File: src/rtl/timer_pkg.sv
// Shared definitions for the down-counting interval timer.
// The state encoding is fixed so that debug probes and decoders elsewhere agree on it.
package timer_pkg;

   typedef enum logic [1:0] {
      IDLE  = 2'd0,
      ARMED = 2'd1,
      RUN   = 2'd2,
      DONE  = 2'd3
   } state_t;

endpackage

File: src/rtl/down_count_core.sv
// Count register with clear, load, decrement and hold, plus an is_one flag.
// The flag tells the controller that the next step is the terminal one.
module down_count_core #(
   parameter int WIDTH = 8
) (
   input  logic             clk,
   input  logic             rst,
   input  logic             clear,
   input  logic             load,
   input  logic             dec,
   input  logic [WIDTH-1:0] load_value,
   output logic [WIDTH-1:0] count,
   output logic             is_one
);

   // clear wins over load, and load wins over decrement; with none of them the count holds
   always_ff @(posedge clk) begin
      if (rst)
         count <= '0;
      else if (clear)
         count <= '0;
      else if (load)
         count <= load_value;
      else if (dec)
         count <= count - 1'b1;
   end

   assign is_one = (count == WIDTH'(1));

endmodule

File: src/rtl/down_counter_timer.sv
// Loadable down-counting timer with a load handshake, pause/stop and optional auto-reload.
// Raises a one-cycle tc pulse on terminal count and a one-cycle err pulse on a zero load.
module down_counter_timer
   import timer_pkg::*;
#(
   parameter int WIDTH = 8
) (
   input  logic             clk,
   input  logic             rst,
   input  logic             load_valid,
   input  logic [WIDTH-1:0] load_value,
   output logic             load_ready,
   input  logic             start,
   input  logic             stop,
   input  logic             pause,
   input  logic             auto_reload,
   output logic [WIDTH-1:0] out,
   output logic             busy,
   output logic             tc,
   output logic             err
);

   state_t           state;
   logic [WIDTH-1:0] reload_reg;
   logic             is_one;
   logic             accept, load_nz, load_zero;
   logic             start_armed, start_done, run_step, terminal;
   logic             core_clear, core_load, core_dec;
   logic [WIDTH-1:0] core_value;

   assign load_ready = (state != RUN);

   // A zero load still consumes the cycle, so a start arriving with it is dropped too
   always_comb begin
      accept      = load_valid && load_ready;
      load_nz     = accept && (load_value != '0);
      load_zero   = accept && (load_value == '0);
      start_armed = !accept && start && (state == ARMED);
      start_done  = !accept && start && (state == DONE);
      run_step    = (state == RUN) && !pause;
      terminal    = run_step && is_one;
      core_clear  = stop || (terminal && !auto_reload);
      core_load   = !stop && (load_nz || start_done || (terminal && auto_reload));
      core_dec    = !stop && run_step && !is_one;
      core_value  = load_nz ? load_value : reload_reg;
   end

   down_count_core #(.WIDTH(WIDTH)) u_core (
      .clk        (clk),
      .rst        (rst),
      .clear      (core_clear),
      .load       (core_load),
      .dec        (core_dec),
      .load_value (core_value),
      .count      (out),
      .is_one     (is_one)
   );

   always_ff @(posedge clk) begin
      if (rst) begin
         state      <= IDLE;
         reload_reg <= '0;
         busy       <= 1'b0;
         tc         <= 1'b0;
         err        <= 1'b0;
      end else begin
         tc  <= 1'b0;
         err <= 1'b0;
         if (stop) begin
            state <= IDLE;
            busy  <= 1'b0;
         end else if (load_nz) begin
            reload_reg <= load_value;
            state      <= ARMED;
            busy       <= 1'b0;
         end else if (load_zero) begin
            err <= 1'b1;
         end else if (start_armed || start_done) begin
            state <= RUN;
            busy  <= 1'b1;
         end else if (terminal) begin
            tc <= 1'b1;
            if (!auto_reload) begin
               state <= DONE;
               busy  <= 1'b0;
            end
         end
      end
   end

endmodule

File: config.mk
export PLATFORM = ihp-sg13g2
export DESIGN_NAME = down_counter_timer
export DESIGN_NICKNAME = d
export VERILOG_FILES = /design/src/rtl/timer_pkg.sv /design/src/rtl/down_count_core.sv /design/src/rtl/down_counter_timer.sv
export SDC_FILE = /design/constraint.sdc
export NUM_CORES = 1
export LEC_CHECK = 0
export BUFFER_PORTS_ARGS = -buffer_cell sg13g2_buf_2
export CORE_AREA = 24 24 93 96
export CTS_CLUSTER_DIAMETER = 80
export DETAILED_ROUTE_END_ITERATION = 16
export DIE_AREA = 0 0 117 120
export MAX_ROUTING_LAYER = Metal4
export PLACE_DENSITY = 0.86
export SETUP_SLACK_MARGIN = 0.4
export SLEW_MARGIN = 40
export SYNTH_ARGS = -nofsm -noshare
export SYNTH_HDL_FRONTEND = slang
export SYNTH_HIERARCHICAL = 1
export SYNTH_SLANG_ARGS = --single-unit
File: constraint.sdc
create_clock -name clk -period 1.5 [get_ports clk]
set_input_delay 0.075 -clock clk [delete_from_list [all_inputs] [get_ports clk]]
set_output_delay 0.075 -clock clk [all_outputs]
set_load 0.01 [all_outputs]
==> results of run 1 <==
## cell type report
type	instances	area share
Clock buffer	5	0.01473
Clock inverter	3	0.005303
Inverter	7	0.01355
Multi-Input combinational cell	99	0.3860
Sequential cell	21	0.3377
Tie cell	21	0.04950
Timing Repair Buffer	71	0.1933
## placed cells by master (no fill, tap or decap), drive strengths merged, types with 2 or more instances in the layout
cell type / n
buf: 76
tiehi: 21
dfrbpq: 21
nor2b: 18
mux2: 16
o21ai: 12
inv: 10
a21oi: 9
nor4: 7
nor2: 7
nor3: 5
xnor2: 4
nand2b: 4
or2: 3
nand2: 3
a221oi: 2
nand3b: 2
nand3: 2
and2: 2
## report_power, final
group          internal, W  switching, W
Sequential        0.000775    0.00000679
Combinational    0.0000715     0.0000697
Clock            0.0000727      0.000126
Total             0.000919      0.000203
## metal layers
metal   GRT usage  vias to the layer above
Metal1          -                      644
Metal2     0.1451                      529
Metal3    0.07091                       61
Metal4   0.002730                        0
Metal5          -                        -
## kinds of logic after synthesis
| kind of cell | count (synthesis) | synth area share |
|---|---|---|
| AO/OA/AOI/OAI | 23 | 0.09641 |
| XOR/XNOR | 5 | 0.03187 |
| buffers and inverters | 11 | 0.03904 |
| flip-flops | 21 | 0.4518 |
| multiplexers | 16 | 0.1283 |
| other | 2 | 0.006375 |
| AND/OR/NAND/NOR | 55 | 0.2462 |
## path summary, 6_finish.rpt
path	slack [ps]	to	cells past startpoint
hold reg to reg	310	busy$_SDFFE_PP0P_	2
setup / recovery	-20	u_core/count[7]$_SDFFE_PP0P_	12
hold / removal	50	state[0]$_SDFFE_PP0P_	2
setup reg to reg	-20	u_core/count[7]$_SDFFE_PP0P_	12
## timing repair
action | in CTS | in global routing
pin swaps | 9 | 9
setup buffers | 25 | 12
gates resized for setup | 2 | 7
setup endpoints to repair | 18 | 10
## critical path, delay by kind of cell, from the launching register on
kind / cells / cell delay, ps
AO/OA/AOI/OAI: 1 / 100
AND/OR/NAND/NOR: 9 / 880
buffers and inverters: 2 / 230
flip-flops: 1 / 200
## per-stage QoR
step	hold WS, ps	cell area, um2	TNS, ps
after global routing	17.99	3079	-565.3
final	50.86	3079	-48.18
after CTS	36.60	2963	0
after detailed placement	254.0	2696	0
after floorplan	135.7	2468	0
after global placement	245.9	2696	0
==> impl_results.rst, run 1 <==
.. list-table::
   :header-rows: 1

   * - Metric
     - Value
   * - Layout Area Growth over Synthesis
     - 35.22%
   * - Footprint of the multi-input gates
     - between 1000 and 1500 um2
   * - Overall fraction of global-route tracks in use
     - 0.07269
   * - DRC violations left
     - 0
   * - Hold Buf Count CTS
     - 0
   * - Clock tree from TritonCTS
     - built
   * - Synth warnings
     - 4
   * - Setup Viol. Count Final
     - 3
   * - Dominant cell by count in the synthesized netlist
     - sg13g2_dfrbpq_1
   * - Crit-path cells
     - or3_2 -> nor4_2 -> nand2b_1 -> buf_1 -> nor2_2 -> a221oi_1 -> nor2_2 -> buf_1 -> nor2b_2 -> nand3_1 -> nor2_1 -> nand3b_1
   * - Count of filler cells inserted in the layout
     - 244
   * - Leak pwr
     - 114.3 nW
   * - Dpl hpwl
     - 3617 um
   * - Sequential cell area
     - 1040 um2
   * - Vias in the first global route
     - 1223
   * - Number of buffers created by CTS
     - 5
   * - Number of standard cells after synthesis
     - between 100 and 150
   * - Hold violation count in the final report
     - 0
   * - Clock-pin slew reported for the worst setup and hold paths after clock tree synthesis
     - approximately 70 ps
   * - Max_slew headroom
     - 0.9036
   * - RePlAce Congestion
     - 0.6049
   * - Setup WS pre-CTS
     - 36.25 ps
   * - Most used DFF post-synth
     - sg13g2_dfrbpq_1
   * - Number of port buffers
     - 26
   * - Avg Vias per Cell
     - 5.436
   * - First-iteration detailed-routing DRC count
     - 79
   * - Final worst path period need
     - ~1500 ps
   * - DR vias
     - ~1200
   * - First-pass detailed-route iteration total
     - 4
   * - Highest metal layer with signal wires
     - Metal4
   * - Synthesized area divided by synthesized cell count
     - 17.12 um2
   * - Cell at the root of the clock tree
     - sg13g2_buf_2
   * - Element type at the critical path end
     - flop
   * - Tightest Pin Transition
     - between 200 and 250 ps
   * - Flip-flop and latch count after synthesis
     - 21
   * - CTS Buffer Depth
     - 2
   * - RSZ-0062 raised after global routing
     - true
   * - Detail-routed net length per standard cell
     - 23.20 um
   * - Max stage delay cell, worst path
     - sg13g2_dfrbpq_2
   * - Synth cell types
     - 30
   * - Startpoint of the worst setup timing path
     - u_core/count[1]$_SDFFE_PP0P_
   * - Fmax
     - 0.6563 GHz
   * - Width of the chip
     - around 120 um
   * - Sequential cell area fraction in the yosys report
     - 0.4518
   * - Htree depth
     - 2
   * - Antenna Violating Nets Remaining
     - 0
   * - Wire length of the first global-routing pass
     - 7912 um
   * - Critical hold path startpoint
     - rst
   * - Setup crit start kind
     - flop
   * - Share of the synthesized area in the top cell type
     - 0.4518
   * - Number of nets in the layout
     - 241
   * - CP required
     - 1580 ps
   * - I/O pin count
     - 27
   * - WL final
     - around 5300 um
   * - Highest net fanout along the worst path
     - 4
   * - Fin worst setup slack
     - -23.66 ps
   * - Metal4 Wirelength
     - 383 um
   * - Post-synthesis cell type with the largest combined area
     - sg13g2_dfrbpq_1
   * - Largest cells by area after synthesis
     - sg13g2_dfrbpq_1 (45%), sg13g2_mux2_1 (12%), sg13g2_nor2b_1 (7.2%)
   * - Global route total overflow
     - 0
   * - Fin cells
     - 227
   * - Metal3 routed wirelength
     - 1903 um
   * - Failing checks
     - setup timing
   * - Status
     - finished, violations left
   * - Final total power
     - roughly 0.0011 W
   * - Layout cell share with drive strength beyond 1
     - 0.2599
   * - Dpl cells
     - 182
   * - Combined area of all synthesized cells
     - 2277 um2
   * - Top post-synthesis cells by count
     - sg13g2_dfrbpq_1 (21), sg13g2_nor2b_1 (18), sg13g2_mux2_1 (15)
   * - Maximum Capacitance Violations
     - 0
   * - Pin count of the biggest net entering global routing
     - 9
   * - Die Ht
     - 120 um
   * - Sinks on the clock net
     - 21
   * - Worst hold path class
     - input pin to flop
   * - Final core utilization
     - 0.6593
   * - Metal2 Routed Length
     - slightly below 3000 um
   * - Worst voltage drop across the vdd grid
     - around 0.0033 V
   * - Worst stage delay on the critical path
     - 200 ps
   * - Number of cell rows
     - 18
   * - Worst Path Class, Setup
     - flop to flop
   * - Post-route clock skew
     - between 5 and 6 ps
   * - Number of max-fanout violations in the final report
     - 0
   * - Origin of the critical flop-to-flop path
     - u_core/count[1]$_SDFFE_PP0P_
   * - Tapcells
     - 0
   * - Core region area
     - about 4700 um2
   * - Initial cell density of the core
     - 0.4876
   * - Antenna Cells
     - 0
   * - PD cells
     - 364.5 nW/um2
   * - Clock insertion delay at the later pin of the skew report
     - roughly 200 ps
   * - Arrival time at the worst endpoint
     - 1600 ps
   * - Final Cycle Share
     - 1.016
   * - Number of antenna violations at the first check in global routing
     - 0
   * - Final Max Slew Viols
     - 0
   * - Total Die Area
     - 14040 um2
Note: power is estimated with default switching activity, not from simulation.
==> run 2: changes to the inputs <==
--- a/config.mk
+++ b/config.mk
@@ -6,10 +6,10 @@
 export NUM_CORES = 1
 export LEC_CHECK = 0
 export BUFFER_PORTS_ARGS = -buffer_cell sg13g2_buf_2
-export CORE_AREA = 24 24 93 96
+export CORE_AREA = 18 18 87 90
 export CTS_CLUSTER_DIAMETER = 80
 export DETAILED_ROUTE_END_ITERATION = 16
-export DIE_AREA = 0 0 117 120
+export DIE_AREA = 0 0 105 108
 export MAX_ROUTING_LAYER = Metal4
 export PLACE_DENSITY = 0.86
 export SETUP_SLACK_MARGIN = 0.4
==> impl_results.rst, run 2 (synthesis gave the netlist of run 1 again) <==
.. list-table::
   :header-rows: 1

   * - Metric
     - Value
   * - Setup crit start kind
     - flop
   * - Worst stage delay on the critical path
     - 200 ps
   * - Part of the power in combinational logic
     - 0.126
   * - Number of antenna violations at the first check in global routing
     - 0
   * - WL final
     - 5295 um
   * - Antenna Cells
     - 0
   * - CP required
     - approximately 1600 ps
   * - Vias in the first global route
     - between 1000 and 1500
   * - RSZ-0062 raised after global routing
     - true
   * - Tightest Pin Transition
     - 206.4 ps
   * - Htree depth
     - 2
   * - DRC violations left
     - 0
   * - Metal2 Routed Length
     - 3100 um
   * - Avg Vias per Cell
     - 5.636
   * - Placed cell area
     - 2696 um2
   * - Crit-path cells
     - or3_2 -> nor4_2 -> nand2b_1 -> nor2_2 -> a221oi_1 -> nor2_2 -> buf_2 -> and2_1 -> o21ai_1 -> nand3b_1
   * - Layout cell share with drive strength beyond 1
     - 0.2719
   * - Post-route clock skew
     - 14.24 ps
   * - Clk pwr share
     - 0.179
   * - Sinks on the clock net
     - 21
   * - Arrival time at the worst endpoint
     - 1490 ps
   * - Wire length of the first global-routing pass
     - 7588 um
   * - Antenna Violating Nets Remaining
     - 0
   * - Worst Path Class, Setup
     - flop to flop
   * - Highest net fanout along the worst path
     - 4
   * - Leak pwr
     - 114.1 nW
   * - Max stage delay cell, worst path
     - sg13g2_dfrbpq_2
   * - Setup Viol. Count Final
     - 0
   * - Worst voltage drop across the vdd grid
     - 0.003546 V
   * - Max_slew headroom
     - 0.9177
   * - Final Max Slew Viols
     - 0
   * - Global route total overflow
     - 0
   * - I/O pin count
     - 27
   * - Tapcells
     - 0
   * - Width of the chip
     - 105 um
   * - Clock-pin slew reported for the worst setup and hold paths after clock tree synthesis
     - roughly 60 ps
   * - DR vias
     - 1285
   * - Final Cycle Share
     - 0.9398
   * - Leading cell type in the layout, fill and taps excluded
     - sg13g2_buf_1
   * - Initial cell density of the core
     - 0.4876
   * - Number of port buffers
     - 26
   * - Metal4 Wirelength
     - 255 um
   * - Number of cell rows
     - 18
   * - Commonest cells after routing, fill and taps aside
     - sg13g2_buf_1 (38), sg13g2_buf_2 (37), sg13g2_tiehi (21)
   * - Startpoint of the worst setup timing path
     - u_core/count[3]$_SDFFE_PP0P_
   * - Overall fraction of global-route tracks in use
     - 0.08391
   * - First-pass detailed-route iteration total
     - 4
   * - Final Instance Area
     - 3084 um2
   * - Final worst path period need
     - 1410 ps
   * - Status
     - finished, final reports clean
   * - Element type at the critical path end
     - flop
   * - Fmax
     - approximately 0.71 GHz
   * - Clock insertion delay at the later pin of the skew report
     - around 210 ps
   * - Final core utilization
     - 0.6605
   * - RePlAce Congestion
     - 0.6094
   * - Clock tree from TritonCTS
     - built
   * - PD cells
     - 364.9 nW/um2
   * - Total Die Area
     - between 10000 and 15000 um2
   * - Dpl hpwl
     - 3495 um
   * - Number of buffers created by CTS
     - 5
   * - Critical Path Most Common Cell
     - sg13g2_nor2_2
   * - Metal3 routed wirelength
     - between 1500 and 2000 um
   * - Pin count of the biggest net entering global routing
     - 9
   * - Number of max-fanout violations in the final report
     - 0
   * - Cell at the root of the clock tree
     - sg13g2_buf_2
   * - First-iteration detailed-routing DRC count
     - approximately 140
   * - Switching portion of total power
     - 0.1835
   * - Setup slack of the worst register-to-register path
     - between 90 and 100 ps
   * - Power spent charging and discharging nets
     - 0.0002065 W
   * - Proportion of power drawn by flip-flops and latches
     - 0.695
   * - CTS Buffer Depth
     - 2
   * - Worst hold path class
     - input pin to flop
   * - Internal power
     - ~0.00092 W
   * - Detail-routed net length per standard cell
     - approximately 23 um
   * - Core region area
     - ~4700 um2
   * - Maximum Capacitance Violations
     - 0
   * - Hold violation count in the final report
     - 0
   * - Layout Area Growth over Synthesis
     - 35.46%
   * - Critical hold path startpoint
     - load_valid
   * - Die Ht
     - approximately 110 um
   * - Origin of the critical flop-to-flop path
     - u_core/count[3]$_SDFFE_PP0P_
   * - Number of nets in the layout
     - ~240
## run 2: cell types whose count changed in the layout (fill, tap and decap cells not counted), sizes merged
| cell | delta |
|---|---|
| buf | +1 |
## run 2: power by group through the flow
stage	clock [W]	sequential, W	combinational, W
floorplan	0	0.000797	0.0000812
global placement	0	0.000796	0.000113
detailed placement	0	0.000797	0.000117
CTS	0.000206	0.000781	0.000129
global route	0.000239	0.000780	0.000153
finish	0.000202	0.000782	0.000142
## run 2: path summary, 6_finish.rpt
kind | to | cells after the start
worst max-delay path | u_core/count[7]$_SDFFE_PP0P_ | 10
worst min-delay path | err$_SDFF_PP0_ | 3
worst max register to register | u_core/count[7]$_SDFFE_PP0P_ | 10
worst min register to register | busy$_SDFFE_PP0P_ | 2
## run 2: routing by layer
metal | global-route usage | part of all wire
Metal5 | - | 0
Metal4 | 0 | 0.048
Metal3 | 0.08752 | 0.37
Metal2 | 0.1632 | 0.59
## run 2: timing repair
item,in CTS,in global routing
resized for setup,3,7
hold buffers,0,0
setup buffers,22,16
pin swaps,6,7
endpoints found under the setup margin,16,18
endpoints found under the hold margin,0,0
## run 2: worst max-delay path: cells and delay by family, from the launching register on
kind | cells | cell delay, ps
DFF | 1 | 200
and+or+nand+nor | 7 | 800
buffers and inverters | 1 | 120
AOI/OAI and AO/OA | 2 | 170
## run 2: final cells by class
class | count | area, um2
Multi-Input combinational cell | 99 | 1185
Clock inverter | 3 | 16.33
Inverter | 7 | 41.73
Clock buffer | 5 | 45.36
Tie cell | 21 | 152.4
Sequential cell | 21 | 1040
Fill cell | 248 | 1586
Timing Repair Buffer | 72 | 604.2
## run 2: metrics by stage
step	std cells	TNS (ps)	hold slack [ps]	worst slack (ps)	power (W)
floorplan	152	0	135.7	194.0	0.0008778
global placement	182	0	245.5	111.7	0.0009091
detailed placement	182	0	253.6	46.14	0.0009144
CTS	212	0	37.22	111.4	0.001116
global route	228	-79.01	15.33	-35.35	0.001172
finish	228	0	40.97	90.30	0.001125
==> run 3: changes to the inputs <==
--- a/config.mk
+++ b/config.mk
@@ -11,7 +11,7 @@
 export DETAILED_ROUTE_END_ITERATION = 16
 export DIE_AREA = 0 0 105 108
 export MAX_ROUTING_LAYER = Metal4
-export PLACE_DENSITY = 0.86
+export PLACE_DENSITY = 0.83
 export SETUP_SLACK_MARGIN = 0.4
 export SLEW_MARGIN = 40
 export SYNTH_ARGS = -nofsm -noshare
==> constraint.sdc (replaced) <==
create_clock -name clk -period 1.6 [get_ports clk]
set_input_delay 0.08 -clock clk [delete_from_list [all_inputs] [get_ports clk]]
set_output_delay 0.08 -clock clk [all_outputs]
set_load 0.01 [all_outputs]
==> impl_results.rst, run 3 (synthesis gave the netlist of run 1 again) <==
.. list-table::
   :header-rows: 1

   * - Metric
     - Value
   * - Element type at the critical path end
     - flop
   * - Worst stage delay on the critical path
     - 200 ps
   * - Setup Viol. Count Final
     - 0
   * - Worst Path Class, Setup
     - flop to flop
   * - Final Instance Area
     - about 2900 um2
   * - Crit-path cells
     - or3_2 -> nor4_2 -> nand2b_1 -> nor2_2 -> a221oi_1 -> nor2_2 -> buf_2 -> nor2b_1 -> nand3_1 -> nor2_1 -> nand3b_1
   * - Critical Path Most Common Cell
     - sg13g2_nor2_2
   * - Width of the chip
     - 105 um
   * - Fmax
     - 0.6900 GHz
   * - Number of port buffers
     - 26
   * - Total Die Area
     - around 11000 um2
   * - Number of antenna violations at the first check in global routing
     - 0
   * - Global route total overflow
     - 0
   * - Worst hold path class
     - input pin to flop
   * - Hold violation count in the final report
     - 0
   * - Max_slew headroom
     - 0.8859
   * - Maximum Capacitance Violations
     - 0
   * - Critical hold path startpoint
     - rst
   * - Capturing point of the worst reg2reg path
     - u_core/count[7]$_SDFFE_PP0P_
   * - Setup crit start kind
     - flop
   * - Antenna Cells
     - 0
   * - Final Cycle Share
     - 0.9058
   * - Cell depth of the worst min-delay path
     - 2
   * - Tapcells
     - 0
   * - Wire length of the first global-routing pass
     - 7380 um
   * - Vias in the first global route
     - roughly 1200
   * - RSZ-0062 raised after global routing
     - true
   * - Overall fraction of global-route tracks in use
     - 0.08202
   * - Worst Hold Path EP
     - state[0]$_SDFFE_PP0P_
   * - WL final
     - 4638 um
   * - Post-route clock skew
     - 10.19 ps
   * - Initial cell density of the core
     - 0.4876
   * - Layout Area Growth over Synthesis
     - 29.16%
   * - Antenna Violating Nets Remaining
     - 0
   * - Dpl hpwl
     - 3429 um
   * - Clock insertion delay at the later pin of the skew report
     - 210 ps
   * - DRC violations left
     - 0
   * - Final worst path period need
     - 1449 ps
   * - CP required
     - 1690 ps
   * - Count of filler cells inserted in the layout
     - approximately 250
   * - Clock tree from TritonCTS
     - built
   * - CTS Buffer Depth
     - 2
   * - Leak pwr
     - 122.9 nW
   * - DR vias
     - 1151
   * - Worst voltage drop across the vdd grid
     - 0.002691 V
   * - Avg Vias per Cell
     - between 5 and 6
   * - Number of buffers created by CTS
     - 5
   * - Layout cell share with drive strength beyond 1
     - 0.2657
   * - Number of cell rows
     - 18
   * - Htree depth
     - 2
   * - Detail-routed net length per standard cell
     - 22.41 um
   * - Tightest Pin Transition
     - ~290 ps
   * - Highest net fanout along the worst path
     - 4
   * - Number of cells on the worst reg-to-reg path
     - 11
   * - Placed cell area
     - 2682 um2
   * - Origin of the critical flop-to-flop path
     - u_core/count[2]$_SDFFE_PP0P_
   * - Core region area
     - ~4700 um2
   * - Pin count of the biggest net entering global routing
     - 9
   * - PD cells
     - 356.5 nW/um2
   * - Number of nets in the layout
     - 221
   * - Max stage delay cell, worst path
     - sg13g2_dfrbpq_2
   * - Setup slack of the worst register-to-register path
     - approximately 150 ps
   * - First-iteration detailed-routing DRC count
     - 66
   * - First-pass detailed-route iteration total
     - 4
   * - I/O pin count
     - 27
   * - Leading cell type in the layout, fill and taps excluded
     - sg13g2_buf_2
   * - Final Max Slew Viols
     - 0
   * - Clock-pin slew reported for the worst setup and hold paths after clock tree synthesis
     - 70 ps
   * - Die Ht
     - 108 um
   * - Status
     - finished, final reports clean
   * - Number of max-fanout violations in the final report
     - 0
   * - Setup TNS
     - 0 ps
   * - Commonest cells after routing, fill and taps aside
     - sg13g2_buf_2 (33), sg13g2_tiehi (21), sg13g2_buf_1 (20)
   * - RePlAce Congestion
     - 0.5744
   * - Hold Buf Count CTS
     - 0
   * - Cell at the root of the clock tree
     - sg13g2_buf_2
   * - Arrival time at the worst endpoint
     - 1540 ps
   * - Sinks on the clock net
     - 21
-- run 3: cell count changes in the layout (fill, tap and decap cells not counted), sizes merged --
cell / previous run / this run
buf: 77 / 56
-- run 3: critical path, delay by kind of cell (launching register included) --
| kind | cells | cell delay [ps] |
|---|---|---|
| AND/OR/NAND/NOR | 9 | 900 |
| flip-flops | 1 | 200 |
| buffers and inverters | 1 | 120 |
| AO/OA/AOI/OAI | 1 | 110 |
-- run 3: repair_timing --
action,in CTS,in global routing
endpoints found under the setup margin,8,18
setup buffers,13,6
pin swaps,5,7
gates resized for setup,2,4
-- run 3: metal layers --
| layer | wire [um] | global-route usage |
|---|---|---|
| Metal5 | 0 | - |
| Metal4 | 137 | 0 |
| Metal3 | 1760 | 0.08039 |
| Metal2 | 2740 | 0.1661 |
-- run 3: per-stage QoR --
| step | hold WS (ps) | total power (W) | worst slack (ps) | utilization | cells |
|---|---|---|---|---|---|
| finish | 36.70 | 0.001049 | 150.7 | 0.6298 | 207 |
| global route | 21.05 | 0.001086 | 59.71 | 0.6298 | 207 |
| CTS | 40.23 | 0.001044 | 210.7 | 0.6115 | 201 |
| detailed placement | 268.3 | 0.0008559 | 118.5 | 0.5742 | 180 |
| global placement | 251.3 | 0.0008513 | 186.3 | 0.5742 | 180 |
| floorplan | 140.7 | 0.0008229 | 294.0 | - | 152 |
-- run 3: layout make-up --
class	instances	area, um2	share of cell area
clock buffers	5	45.36	0.01542
flip-flops and latches	21	1034	0.3516
multi-input cells	99	1192	0.4053
inverters	7	39.92	0.01357
clock inverters	3	16.33	0.005552
tie cells	21	152.4	0.05182
repair buffers	51	460.9	0.1567
-- run 3: worst max-delay path by stage --
stage / from / end / slack (ps) / cells past startpoint
finish: u_core/count[2]$_SDFFE_PP0P_ / u_core/count[7]$_SDFFE_PP0P_ / 150 / 11
global route: u_core/count[2]$_SDFFE_PP0P_ / u_core/count[1]$_SDFFE_PP0P_ / 60 / 10
CTS: u_core/count[2]$_SDFFE_PP0P_ / u_core/count[1]$_SDFFE_PP0P_ / 210 / 10
detailed placement: u_core/count[3]$_SDFFE_PP0P_ / u_core/count[3]$_SDFFE_PP0P_ / 120 / 10
global placement: u_core/count[3]$_SDFFE_PP0P_ / u_core/count[2]$_SDFFE_PP0P_ / 190 / 10
floorplan: u_core/count[3]$_SDFFE_PP0P_ / u_core/count[3]$_SDFFE_PP0P_ / 290 / 10
-- run 3: report_power, final --
part	internal [W]	switching, W
Clock	0.0000682	0.000124
Combinational	0.0000634	0.0000602
Sequential	0.000725	0.00000769
